**src/rtl/serial_adder_pkg.sv**
```systemverilog
// Shared definitions for the bit-serial adder.
//   state_t       : controller state encoding (IDLE/RUN/DONE)
//   DEFAULT_WIDTH : default operand/result width
package serial_adder_pkg;

  localparam int unsigned DEFAULT_WIDTH = 8;

  typedef enum logic [1:0] {
    IDLE = 2'd0,
    RUN  = 2'd1,
    DONE = 2'd2
  } state_t;

endpackage : serial_adder_pkg

```
**src/rtl/full_adder_cell.sv**
```systemverilog
// Single-bit combinational full adder.
//   sum   : x ^ y ^ cin
//   carry : majority(x, y, cin)
//   x, y  : operand bits
//   cin   : carry-in bit
module full_adder_cell (
  output logic sum,
  output logic carry,
  input  logic x,
  input  logic y,
  input  logic cin
);

  assign sum   = x ^ y ^ cin;
  assign carry = (x & y) | (x & cin) | (y & cin);

endmodule : full_adder_cell

```
**src/rtl/serial_adder.sv**
```systemverilog
// Bit-serial adder: one full-adder cell plus a registered carry, LSB first.
// {cout, sum} = a + b + cin after WIDTH RUN cycles, followed by a one-cycle
// done pulse.
//   clk, rst_n : clock, asynchronous active-low reset
//   start      : load request, honoured in IDLE or DONE only
//   a, b, cin  : operands, sampled on the accepted start edge
//   busy       : high while in RUN
//   done       : high for the single DONE cycle
//   sum, cout  : held result, updated only on the completion edge
module serial_adder
  import serial_adder_pkg::*;
#(
  parameter int unsigned WIDTH = DEFAULT_WIDTH
) (
  input  logic             clk,
  input  logic             rst_n,
  input  logic             start,
  input  logic [WIDTH-1:0] a,
  input  logic [WIDTH-1:0] b,
  input  logic             cin,
  output logic             busy,
  output logic             done,
  output logic [WIDTH-1:0] sum,
  output logic             cout
);

  localparam int unsigned CNT_W = (WIDTH > 1) ? $clog2(WIDTH) : 1;

  state_t             state, state_next;
  logic [WIDTH-1:0]   a_sr, a_sr_next;
  logic [WIDTH-1:0]   b_sr, b_sr_next;
  // Holds the WIDTH-1 most recent result bits; the final bit joins at exit.
  logic [WIDTH-2:0]   acc_sr, acc_sr_next;
  logic               carry_ff, carry_next;
  logic [CNT_W-1:0]   cnt, cnt_next;
  logic [WIDTH-1:0]   sum_next;
  logic               cout_next;
  logic               busy_next, done_next;

  logic               fa_sum, fa_cout;
  logic [WIDTH-1:0]   shift_c;

  // Per-bit add of the current LSBs with the running carry.
  full_adder_cell u_fa (
    .sum   (fa_sum),
    .carry (fa_cout),
    .x     (a_sr[0]),
    .y     (b_sr[0]),
    .cin   (carry_ff)
  );

  // Accumulator view after inserting this cycle's sum bit at the MSB.
  assign shift_c = {fa_sum, acc_sr};

  // Next-state and datapath update.
  always_comb begin
    state_next  = state;
    a_sr_next   = a_sr;
    b_sr_next   = b_sr;
    acc_sr_next = acc_sr;
    carry_next  = carry_ff;
    cnt_next    = cnt;
    sum_next    = sum;
    cout_next   = cout;

    case (state)
      IDLE, DONE: begin
        state_next = IDLE;
        if (start) begin
          a_sr_next  = a;
          b_sr_next  = b;
          carry_next = cin;
          cnt_next   = '0;
          state_next = RUN;
        end
      end
      RUN: begin
        a_sr_next   = {1'b0, a_sr[WIDTH-1:1]};
        b_sr_next   = {1'b0, b_sr[WIDTH-1:1]};
        acc_sr_next = shift_c[WIDTH-1:1];
        carry_next  = fa_cout;
        cnt_next    = cnt + CNT_W'(1);
        if (cnt == CNT_W'(WIDTH - 1)) begin
          sum_next   = shift_c;
          cout_next  = fa_cout;
          state_next = DONE;
        end
      end
      default: state_next = IDLE;
    endcase

    busy_next = (state_next == RUN);
    done_next = (state_next == DONE);
  end

  // State and datapath registers.
  always_ff @(posedge clk or negedge rst_n) begin
    if (!rst_n) begin
      state    <= IDLE;
      a_sr     <= '0;
      b_sr     <= '0;
      acc_sr   <= '0;
      carry_ff <= 1'b0;
      cnt      <= '0;
      sum      <= '0;
      cout     <= 1'b0;
      busy     <= 1'b0;
      done     <= 1'b0;
    end else begin
      state    <= state_next;
      a_sr     <= a_sr_next;
      b_sr     <= b_sr_next;
      acc_sr   <= acc_sr_next;
      carry_ff <= carry_next;
      cnt      <= cnt_next;
      sum      <= sum_next;
      cout     <= cout_next;
      busy     <= busy_next;
      done     <= done_next;
    end
  end

endmodule : serial_adder
```
**config.mk**
```make
export PLATFORM = ihp-sg13g2
export DESIGN_NAME = serial_adder
export DESIGN_NICKNAME = d
export VERILOG_FILES = /design/src/rtl/serial_adder_pkg.sv /design/src/rtl/full_adder_cell.sv /design/src/rtl/serial_adder.sv
export SDC_FILE = /design/constraint.sdc
export NUM_CORES = 1
export LEC_CHECK = 0
export BUFFER_PORTS_ARGS = -buffer_cell sg13g2_buf_2
export CORE_UTILIZATION = 59
export DETAILED_ROUTE_END_ITERATION = 12
export PLACE_DENSITY = 0.86
export REMOVE_ABC_BUFFERS = 1
export SLEW_MARGIN = 15
export SYNTH_ARGS = -nofsm -noshare
export SYNTH_HDL_FRONTEND = slang
export SYNTH_SLANG_ARGS = --single-unit
```
**constraint.sdc**
```tcl
create_clock -name clk -period 1.5 [get_ports clk]
set_clock_uncertainty 0.05 [all_clocks]
set_input_delay 0.225 -clock clk [delete_from_list [all_inputs] [get_ports clk]]
set_output_delay 0.225 -clock clk [all_outputs]
set_load 0.02 [all_outputs]
```
Word level (Yosys, flattened, before mapping)
Index checks and enable logic that the tools add are counted.
{"block": "word_totals", "ff_bits": 40, "word_cells": 40}
{"block": "op_classes", "addsub": 1, "n_reduce_logical": 5, "muxes": 11, "bitwise": 7, "eq_ne": 6}
{"cell": "$pmux 8 s2", "count": 2}
{"cell": "$mux 8", "count": 2}
{"cell": "$pmux 3 s2", "count": 1}
{"cell": "$eq 2x1->1 const B", "count": 2}
{"cell": "$eq 2x2->1 const B", "count": 2}
{"cell": "$pmux 2 s2", "count": 1}
{"cell": "$reduce_and 2->1", "count": 2}
{"cell": "$add 3x1->3 const B", "count": 1}
{"cell": "$and 1x1->1", "count": 3}
{"cell": "$eq 3x3->1 const B", "count": 1}
{"cell": "$mux 3", "count": 1}
{"cell": "$logic_not 2->1", "count": 1}
{"cell": "$mux 1", "count": 2}
{"cell": "$mux 2", "count": 1}
{"cell": "$ne 2x2->1 const B", "count": 1}
{"cell": "$or 1x1->1", "count": 2}
{"cell": "$pmux 1 s2", "count": 1}
{"cell": "$reduce_bool 2->1", "count": 1}
{"cell": "$reduce_or 2->1", "count": 1}
{"cell": "$xor 1x1->1", "count": 2}

Longest topological paths before layout
Gate-level depths: netlist (run 1).
{"block": "depth", "ltp_word": 4, "depth_mapped": 5}

By module
From an unflattened synthesis (run 1), not the netlist that was laid out.
{"block": "unflattened", "hier_cells": 117, "area_unflattened_um2": 3091.7}
{"mod": "serial_adder", "n_inst": 1, "cells_per_inst": 112, "area_per_inst_um2": 3039.1, "seq_area_each_um2": 1861.6}
{"mod": "full_adder_cell", "n_inst": 1, "cells_per_inst": 5, "area_per_inst_um2": 52.6, "seq_area_each_um2": 0.0}

Least setup slack after synthesis (run 1)
No wires, ideal clock.
{"block": "synth_path", "path_kind": "register to register", "startpoint": "register, netlist name busy", "endpoint": "register a_sr[0]", "setup_ns": 0.122, "required_ns": 1.328, "n_path_buf": 2, "setup_slack_ns": 0.562, "path_stages_with_launch": 6, "arrival_ns": 0.766, "path_cell_list": "dfrbpq_1 nand2b_2 buf_8 buf_16 mux2_1 mux2_1"}
{"element": "end signal: assignment", "line": "serial_adder.sv:111", "source": "a_sr <= a_sr_next;"}
{"element": "end: declaration", "line": "serial_adder.sv:30", "source": "logic [WIDTH-1:0] a_sr, a_sr_next;"}

Worst setup path after layout (run 1)
{"block": "layout_path", "startpoint": "register cnt[1]", "endpoint": "register sum[3]"}
{"block": "layout_via", "elab_chain_len": 2}
{"element": "start: declaration", "line": "serial_adder.sv:35", "source": "logic [CNT_W-1:0] cnt, cnt_next;"}
{"element": "start signal: assignment", "line": "serial_adder.sv:115", "source": "cnt <= cnt_next;"}
{"element": "$eq 3x3->1", "line": "serial_adder.sv:83", "source": "if (cnt == CNT_W'(WIDTH - 1)) begin"}
{"element": "$reduce_and 2->1 (no source line)"}
{"element": "end signal: assignment", "line": "serial_adder.sv:116", "source": "sum <= sum_next;"}
{"element": "end: declaration", "line": "serial_adder.sv:23", "source": "output logic [WIDTH-1:0] sum,"}
Every way passes these cells.
A chain may end at the register's enable or synchronous reset.

==> metrics list, run 1 <==
* Status: finished clean
* Clock insertion delay at the later pin of the skew report: 210 ps
- Maximum root-to-sink buffer count: 2
- From left edge to right edge, the die measures 108 um.
- Worst-path clk slew: 40 ps
* CP max stage cell: sg13g2_buf_1
* # hold bufs at CTS: 0
* Non-filler cells in the finished layout: 166
* Via-to-Cell Ratio: 5.99
- Row count: 18
- Setup violations remaining at the end of the flow were counted as 0.
- Count of inserted tapcells: 0
- Setup fix buffers added after clock tree synthesis: 0
- DRT antenna net count: 0
- STA puts the critical path data required time at 1540 ps.
- Routed WL per cell: 29.0 um
- Global routing finished with a remaining overflow of 0.
* Power density over the cells: 1050 mW/mm2
- The initial antenna violation count came to 0.
- CORE AREA: 0.00493 mm2
* Maximum Capacitance Violations: 0
- In this run, CTS created clock tree buffers numbering 9.
* Tcrit/Tclk final: 0.804
- Slowest stage delay, CP: 240 ps
- CP Data Arrival Time: 1250 ps
* Floorplan die area: 0.0117 mm2
* Yosys reg bits: 38
- Number of clock sinks: 38
- During I/O placement, the number of pins put on the boundary was 31.
- The cell sitting at the root of the clock tree is a sg13g2_buf_4.
* # diodes: 0
* Final worst-path setup slack: 295 ps
- Vias in the first global route: 1085
- The count of buffers added on input and output ports is 30.
* Total chip power: 3.67 mW
- Placement Setup Slack: 323 ps
- Tightest Pin Transition: 232 ps
- The cell count after synthesis came out at 117.
* Vias after detailed routing: 995
* Final GP Congestion: 0.503
- The share of synthesized area in the top cell type comes to 0.590.
- Top cells by area in the synthesized netlist: sg13g2_dfrbpq_1 (59%), sg13g2_mux2_1 (26%), sg13g2_buf_16 (2.9%), sg13g2_buf_8 (2.2%), sg13g2_mux2_2 (1.9%)
- Detailed router's first-iteration violation count: 40
- Of the cells placed in the final design, the portion with a size suffix greater than 1 is 0.277.
- Initial Utilization: 0.640
- The first global-routing pass estimated 7520 um of wire.
- Final Hold Vio Count: 0
- Pins over their fanout limit: 0
- At the end of the flow, the number of nets in the layout was 186.
* Post-Syn Area: 0.00316 mm2
* Max H-tree Level: 3
- DRC violation count after routing: 0
* Post-synthesis sequential area ratio: 0.590
- Chip height: 108 um
* Count of placed standard cells including taps: 155
* Post-route cell area: 0.00350 mm2
- Setup slack of the worst register-to-register path: 290 ps
- The area growth from synthesis to layout is 10.8%.
- Entering global routing, the biggest net connects 9 pins.
* Detailed-placement wirelength estimate: 3720 um
* CTS tree: built
- For this run, the number of Yosys warnings is 1.
- For this run, the detailed router's first-pass iteration total came to 4.
- Headroom to the max-slew limit came out at 0.907.
* Library cell with the largest summed area after synthesis: sg13g2_dfrbpq_1
- Highest net fanout along the worst path: 7
- Upper clock frequency limit: 830 MHz
* Netlist cell types: 19
- The routed design has 4810 um of wire.
- The worst setup path is launched from a flop.
- Average footprint of a synthesized cell: 27.0 um2
- The max-slew violation count is 0.
- The tightest min-delay check is of the in2reg type.
* Static leakage: 112 nW
* Tot GR Track Use: 0.0592
- Post-cts sizing count: 0
- Nature of the critical path endpoint: flop
* Peak supply drop: 4.27 mV
* Fin crit period: 1210 ps
* RSZ-0062 raised after global routing: false
* Layout Utilization: 0.709
- Post-detailed-placement cell area: 0.00336 mm2
* Cells traversed along the worst timing path: and3_1 > nor2b_1 > buf_1 > mux2_1
* Type of the worst setup path: reg2reg
-- worst paths after layout --
| path | to | cells past startpoint | from |
|---|---|---|---|
| setup reg to reg | sum[3]$_DFFE_PN0P_ | 4 | cnt[1]$_DFFE_PN0P_ |
| hold reg to reg | b_sr[7]$_DFFE_PN0P_ | 2 | b_sr[7]$_DFFE_PN0P_ |
| hold / removal | b_sr[7]$_DFFE_PN0P_ | 3 | b[7] |
| min in group asynchronous | a_sr[7]$_DFFE_PN0P_ | 1 | rst_n |
| setup / recovery | sum[3]$_DFFE_PN0P_ | 4 | cnt[1]$_DFFE_PN0P_ |
| max in group asynchronous | acc_sr[2]$_DFFE_PN0P_ | 2 | rst_n |
-- through the flow --
| stage | setup TNS (ps) | hold slack [ps] |
|---|---|---|
| floorplan | -148 | 216 |
| global placement | 0 | 227 |
| detailed placement | 0 | 237 |
| CTS | 0 | 129 |
| global route | 0 | 128 |
| finish | 0 | 135 |
-- cells by family (layout without fill, tap and decap cells) --
logic type,Yosys count,in the layout,share of synthesized area
muxes,48,48,0.278
DFF,38,38,0.590
and+or+nand+nor,12,12,0.0374
buffers and inverters,10,59,0.0638
AOI/OAI and AO/OA,7,7,0.0224
xor gates and xnor gates,2,2,0.00920
-- power breakdown --
part | total (mW) | switching, mW | internal [mW]
Clock | 0.441 | 0.217 | 0.224
Combinational | 1.07 | 0.435 | 0.639
Sequential | 2.15 | 0.178 | 1.97
-- cell usage after synthesis --
cell type / number
sg13g2_a21o_1: 2
sg13g2_buf_4: 1
sg13g2_xnor2_1: 2
sg13g2_nand2_1: 1
sg13g2_buf_16: 2
sg13g2_buf_2: 1
sg13g2_o21ai_1: 4
sg13g2_nor2b_1: 1
sg13g2_inv_1: 3
sg13g2_nand2b_2: 2
sg13g2_mux2_2: 3
sg13g2_buf_8: 3
sg13g2_mux2_1: 45
sg13g2_a21oi_1: 1
sg13g2_nor2_1: 2
sg13g2_nand3_1: 3
sg13g2_dfrbpq_1: 38
sg13g2_and3_1: 1
sg13g2_nor3_1: 2
-- critical path, delay by kind of cell, from the launching register on --
family / cells / cell delay (ps)
buf+inv: 1 / 240
flops: 1 / 220
mux: 1 / 210
simple gates: 2 / 360
-- layout by cell type (no fill, tap or decap) --
cell             synthesis  routed
sg13g2_dfrbpq_1         38      38
sg13g2_xnor2_1           2       2
sg13g2_and3_1            1       1
sg13g2_o21ai_1           4       4
sg13g2_mux2_1           45      45
sg13g2_nor3_1            2       2
sg13g2_nand2b_2          2       2
sg13g2_nand3_1           3       3
sg13g2_a21o_1            2       2
sg13g2_mux2_2            3       3
sg13g2_nor2b_1           1       1
sg13g2_buf_1             0      13
sg13g2_buf_2             1      32
sg13g2_nor2_1            2       2
sg13g2_buf_4             1       9
sg13g2_inv_1             3       5
sg13g2_nand2_1           1       1
sg13g2_a21oi_1           1       1
-- area by class of cell --
type                            instances  area (um2)
Sequential cell                        38        1860
Clock inverter                          2        10.9
Inverter                                3        16.3
Clock buffer                            9         131
Fill cell                             214        1430
Timing Repair Buffer                   45         385
Multi-Input combinational cell         69        1090
-- per-layer routing --
layer / vias up / GRT usage / wire length (um)
Metal5: - / 0 / 0
Metal4: 0 / 0 / 39
Metal3: 11 / 0.0796 / 1830
Metal2: 439 / 0.169 / 2940
Metal1: 545 / - / -
-- flip-flops by register name (all words and copies together) (netlist names) --
name / cells
acc_sr: 7
cnt: 3
a_sr: 8
sum: 8
done: 1
carry_ff: 1
busy: 1
cout: 1
b_sr: 8
(Power assumes the default switching activity.)
==> run 2: changes to the inputs <==
--- a/config.mk
+++ b/config.mk
@@ -6,9 +6,9 @@
 export NUM_CORES = 1
 export LEC_CHECK = 0
 export BUFFER_PORTS_ARGS = -buffer_cell sg13g2_buf_2
-export CORE_UTILIZATION = 59
+export CORE_UTILIZATION = 50
 export DETAILED_ROUTE_END_ITERATION = 12
-export PLACE_DENSITY = 0.86
+export PLACE_DENSITY = 0.77
 export REMOVE_ABC_BUFFERS = 1
 export SLEW_MARGIN = 15
 export SYNTH_ARGS = -nofsm -noshare
==> constraint.sdc (replaced) <==
create_clock -name clk -period 1.1 [get_ports clk]
set_clock_uncertainty 0.05 [all_clocks]
set_input_delay 0.165 -clock clk [delete_from_list [all_inputs] [get_ports clk]]
set_output_delay 0.165 -clock clk [all_outputs]
set_load 0.02 [all_outputs]
==> metrics list, run 2 (synthesis gave the netlist of run 1 again) <==
- The run finished with clean final reports.
- The sink count of the clock tree came to 38 (unchanged).
- The arrival time of data at the critical path endpoint was 1070 ps (-180 ps).
- CTS tree: built
* Type of the worst setup path: reg2reg
- In the final layout, the registers with the most flip-flops are a_sr: 8 flops, b_sr: 8 flops, sum: 8 flops.
- The peak supply drop was 6.82 mV (+60%).
- The top-level I/O count came to 31 (unchanged).
- The global-route congestion overflow total came to 0 (unchanged).
* Pins over their fanout limit: 0 (unchanged)
* Clock insertion delay at the later pin of the skew report: 220 ps (about the same)
* Setup fix buffers added after clock tree synthesis: 0 (unchanged)
* Initial antenna violation count: 0 (unchanged)
- The diode insertion count for antenna repair was 0 (unchanged).
* Detailed router's first-iteration violation count: 35 (-13%)
- The critical-path maximum fanout came to 8 (+1).
- Number of filler instances in the final layout: 306 (+43%)
* WP data required: 1150 ps (-390 ps)
- The first-pass detailed-route iteration total came to 4 (unchanged).
* Post-route cell area: 0.00356 mm2 (+1.8%)
- TritonCTS Buffers: 9 (unchanged)
- Maximum number of pins on one net before global-route repair: 9 (unchanged)
- Number of max-slew violations in the final report: 0 (unchanged)
- The minimum period implied by the final worst setup slack was 1020 ps (-187 ps).
- Floorplan die area: 0.0131 mm2 (+12%)
- The total via count after detailed routing is 1004 (+0.90%).
- Non-filler cells in the finished layout: 170 (+2.4%)
- STA classifies the critical path endpoint as a flop.
* Max H-tree Level: 3 (unchanged)
* Power density over the cells: 1410 mW/mm2 (+35%)
* Global-route wire length before repair: 7650 um (+1.7%)
- The achievable clock frequency is 982 MHz (+18%).
- Count of placed standard cells including taps: 159 (+2.6%)
- The hold-fix buffer count after cts is 0 (unchanged).
- RSZ-0062 raised after global routing: false
- CORE AREA: 0.00599 mm2 (+21%)
* Vias in the first global route: 1149 (+5.9%)
- Most common cell after layout, fill and taps aside: sg13g2_mux2_1
* Routed WL per cell: 28.0 um (-3.2%)
- The count of buffers inserted at the top-level ports came to 30 (unchanged).
- Setup Viol. Count Final: 0 (unchanged)
- Die outline width: 114 um (+5.8%)
- The initial core utilization is 0.527 (-0.113).
- The relative slew slack came to 0.909 (+0.00168).
- Row count: 20 (+2)
- The tap cell count is 0 (unchanged).
* Worst setup SP type: flop
- Layout Utilization: 0.595 (-0.114)
* Post-detailed-placement cell area: 0.00342 mm2 (+1.9%)
* Tcrit/Tclk final: 0.926 (+0.122)
- Worst hold path type: in2reg
* Static leakage: 174 nW (+55%)
- DRC violation count after routing: 0 (unchanged)
- The share of layout cells above drive strength 1 is 0.288 (+0.0111).
- CTS placed an instance of sg13g2_buf_4 at the clock tree root.
- The number of gates resized after CTS was 0 (unchanged).
* Via-to-Cell Ratio: 5.91 (-1.5%)
- Chip height: 114 um (+5.8%)
* Final GP Congestion: 0.491 (-2.3%)
- The pre-CTS setup slack came to 83.8 ps (-239 ps).
- From synthesis to final layout, the design area changed by 12.8%.
* Final worst-path setup slack: 81.4 ps (-213 ps)
- The library cells used most frequently in the layout, excluding fill and tap cells, are sg13g2_mux2_1 (45), sg13g2_dfrbpq_1 (38), sg13g2_buf_2 (33), sg13g2_buf_1 (14), sg13g2_buf_4 (9).
- Detailed-placement wirelength estimate: 3770 um (+1.2%)
- The number of routed nets with antenna violations came to 0 (unchanged).
* Net count of the finished layout: 190 (+2.2%)
- Tot GR Track Use: 0.0558 (-0.00343)
* Worst-path clk slew: 40 ps (about the same)
- The actual transition at the worst max-transition pin came to 228 ps (-4.22 ps).
- Maximum Capacitance Violations: 0 (unchanged)
- Final Hold Vio Count: 0 (unchanged)
- Maximum root-to-sink buffer count: 2 (unchanged)
- The total length of routed wires was 4770 um (-0.91%).
==> run 2: where the power goes <==
| group | switching (mW) | total [mW] | internal [mW] |
|---|---|---|---|
| combinational | 0.581 | 1.51 | 0.926 |
| clock | 0.294 | 0.599 | 0.305 |
| sequential | 0.228 | 2.92 | 2.69 |
| total | 1.10 | 5.03 | 3.92 |
==> run 2: stage by stage <==
step	setup TNS (ps)	total power [mW]	hold WS [ps]
floorplan	-4090	3.96	212
global placement	0	4.37	230
detailed placement	0	4.46	237
CTS	0	5.07	72.6
global route	0	5.29	63.5
finish	0	5.03	80.3
==> run 2: final timing paths <==
path                       depth (start not counted)  slack, ps                   to                start
setup / recovery                                   4         80  b_sr[1]$_DFFE_PN0P_       busy$_DFF_PN0_
setup reg to reg                                   4         80  b_sr[1]$_DFFE_PN0P_       busy$_DFF_PN0_
max in group asynchronous                          2        590  b_sr[7]$_DFFE_PN0P_                rst_n
hold reg to reg                                    2        240  a_sr[7]$_DFFE_PN0P_  a_sr[7]$_DFFE_PN0P_
min in group asynchronous                          2        230  a_sr[2]$_DFFE_PN0P_                rst_n
hold / removal                                     3         80  b_sr[7]$_DFFE_PN0P_                 b[7]
==> run 2: area by class of cell <==
type	instances	area (um2)	share of cell area
clock buffers	9	131	0.0367
clock inverters	2	10.9	0.00306
inverters	3	16.3	0.00458
multi-input cells	69	1090	0.307
flip-flops and latches	38	1860	0.523
repair buffers	49	448	0.126
==> run 2: metal layers <==
metal | up-vias | routed length [um] | track usage
Metal1 | 547 | - | -
Metal2 | 445 | 2890 | 0.156
Metal3 | 12 | 1820 | 0.0771
Metal4 | 0 | 61 | 0
Metal5 | - | 0 | 0
==> run 2: worst max-delay path, cell delays in order, from the launching register on <==
cell	delay [ps]
sg13g2_dfrbpq_1	210
sg13g2_nand2b_2	150
sg13g2_buf_2	170
sg13g2_mux2_2	200
sg13g2_mux2_1	120
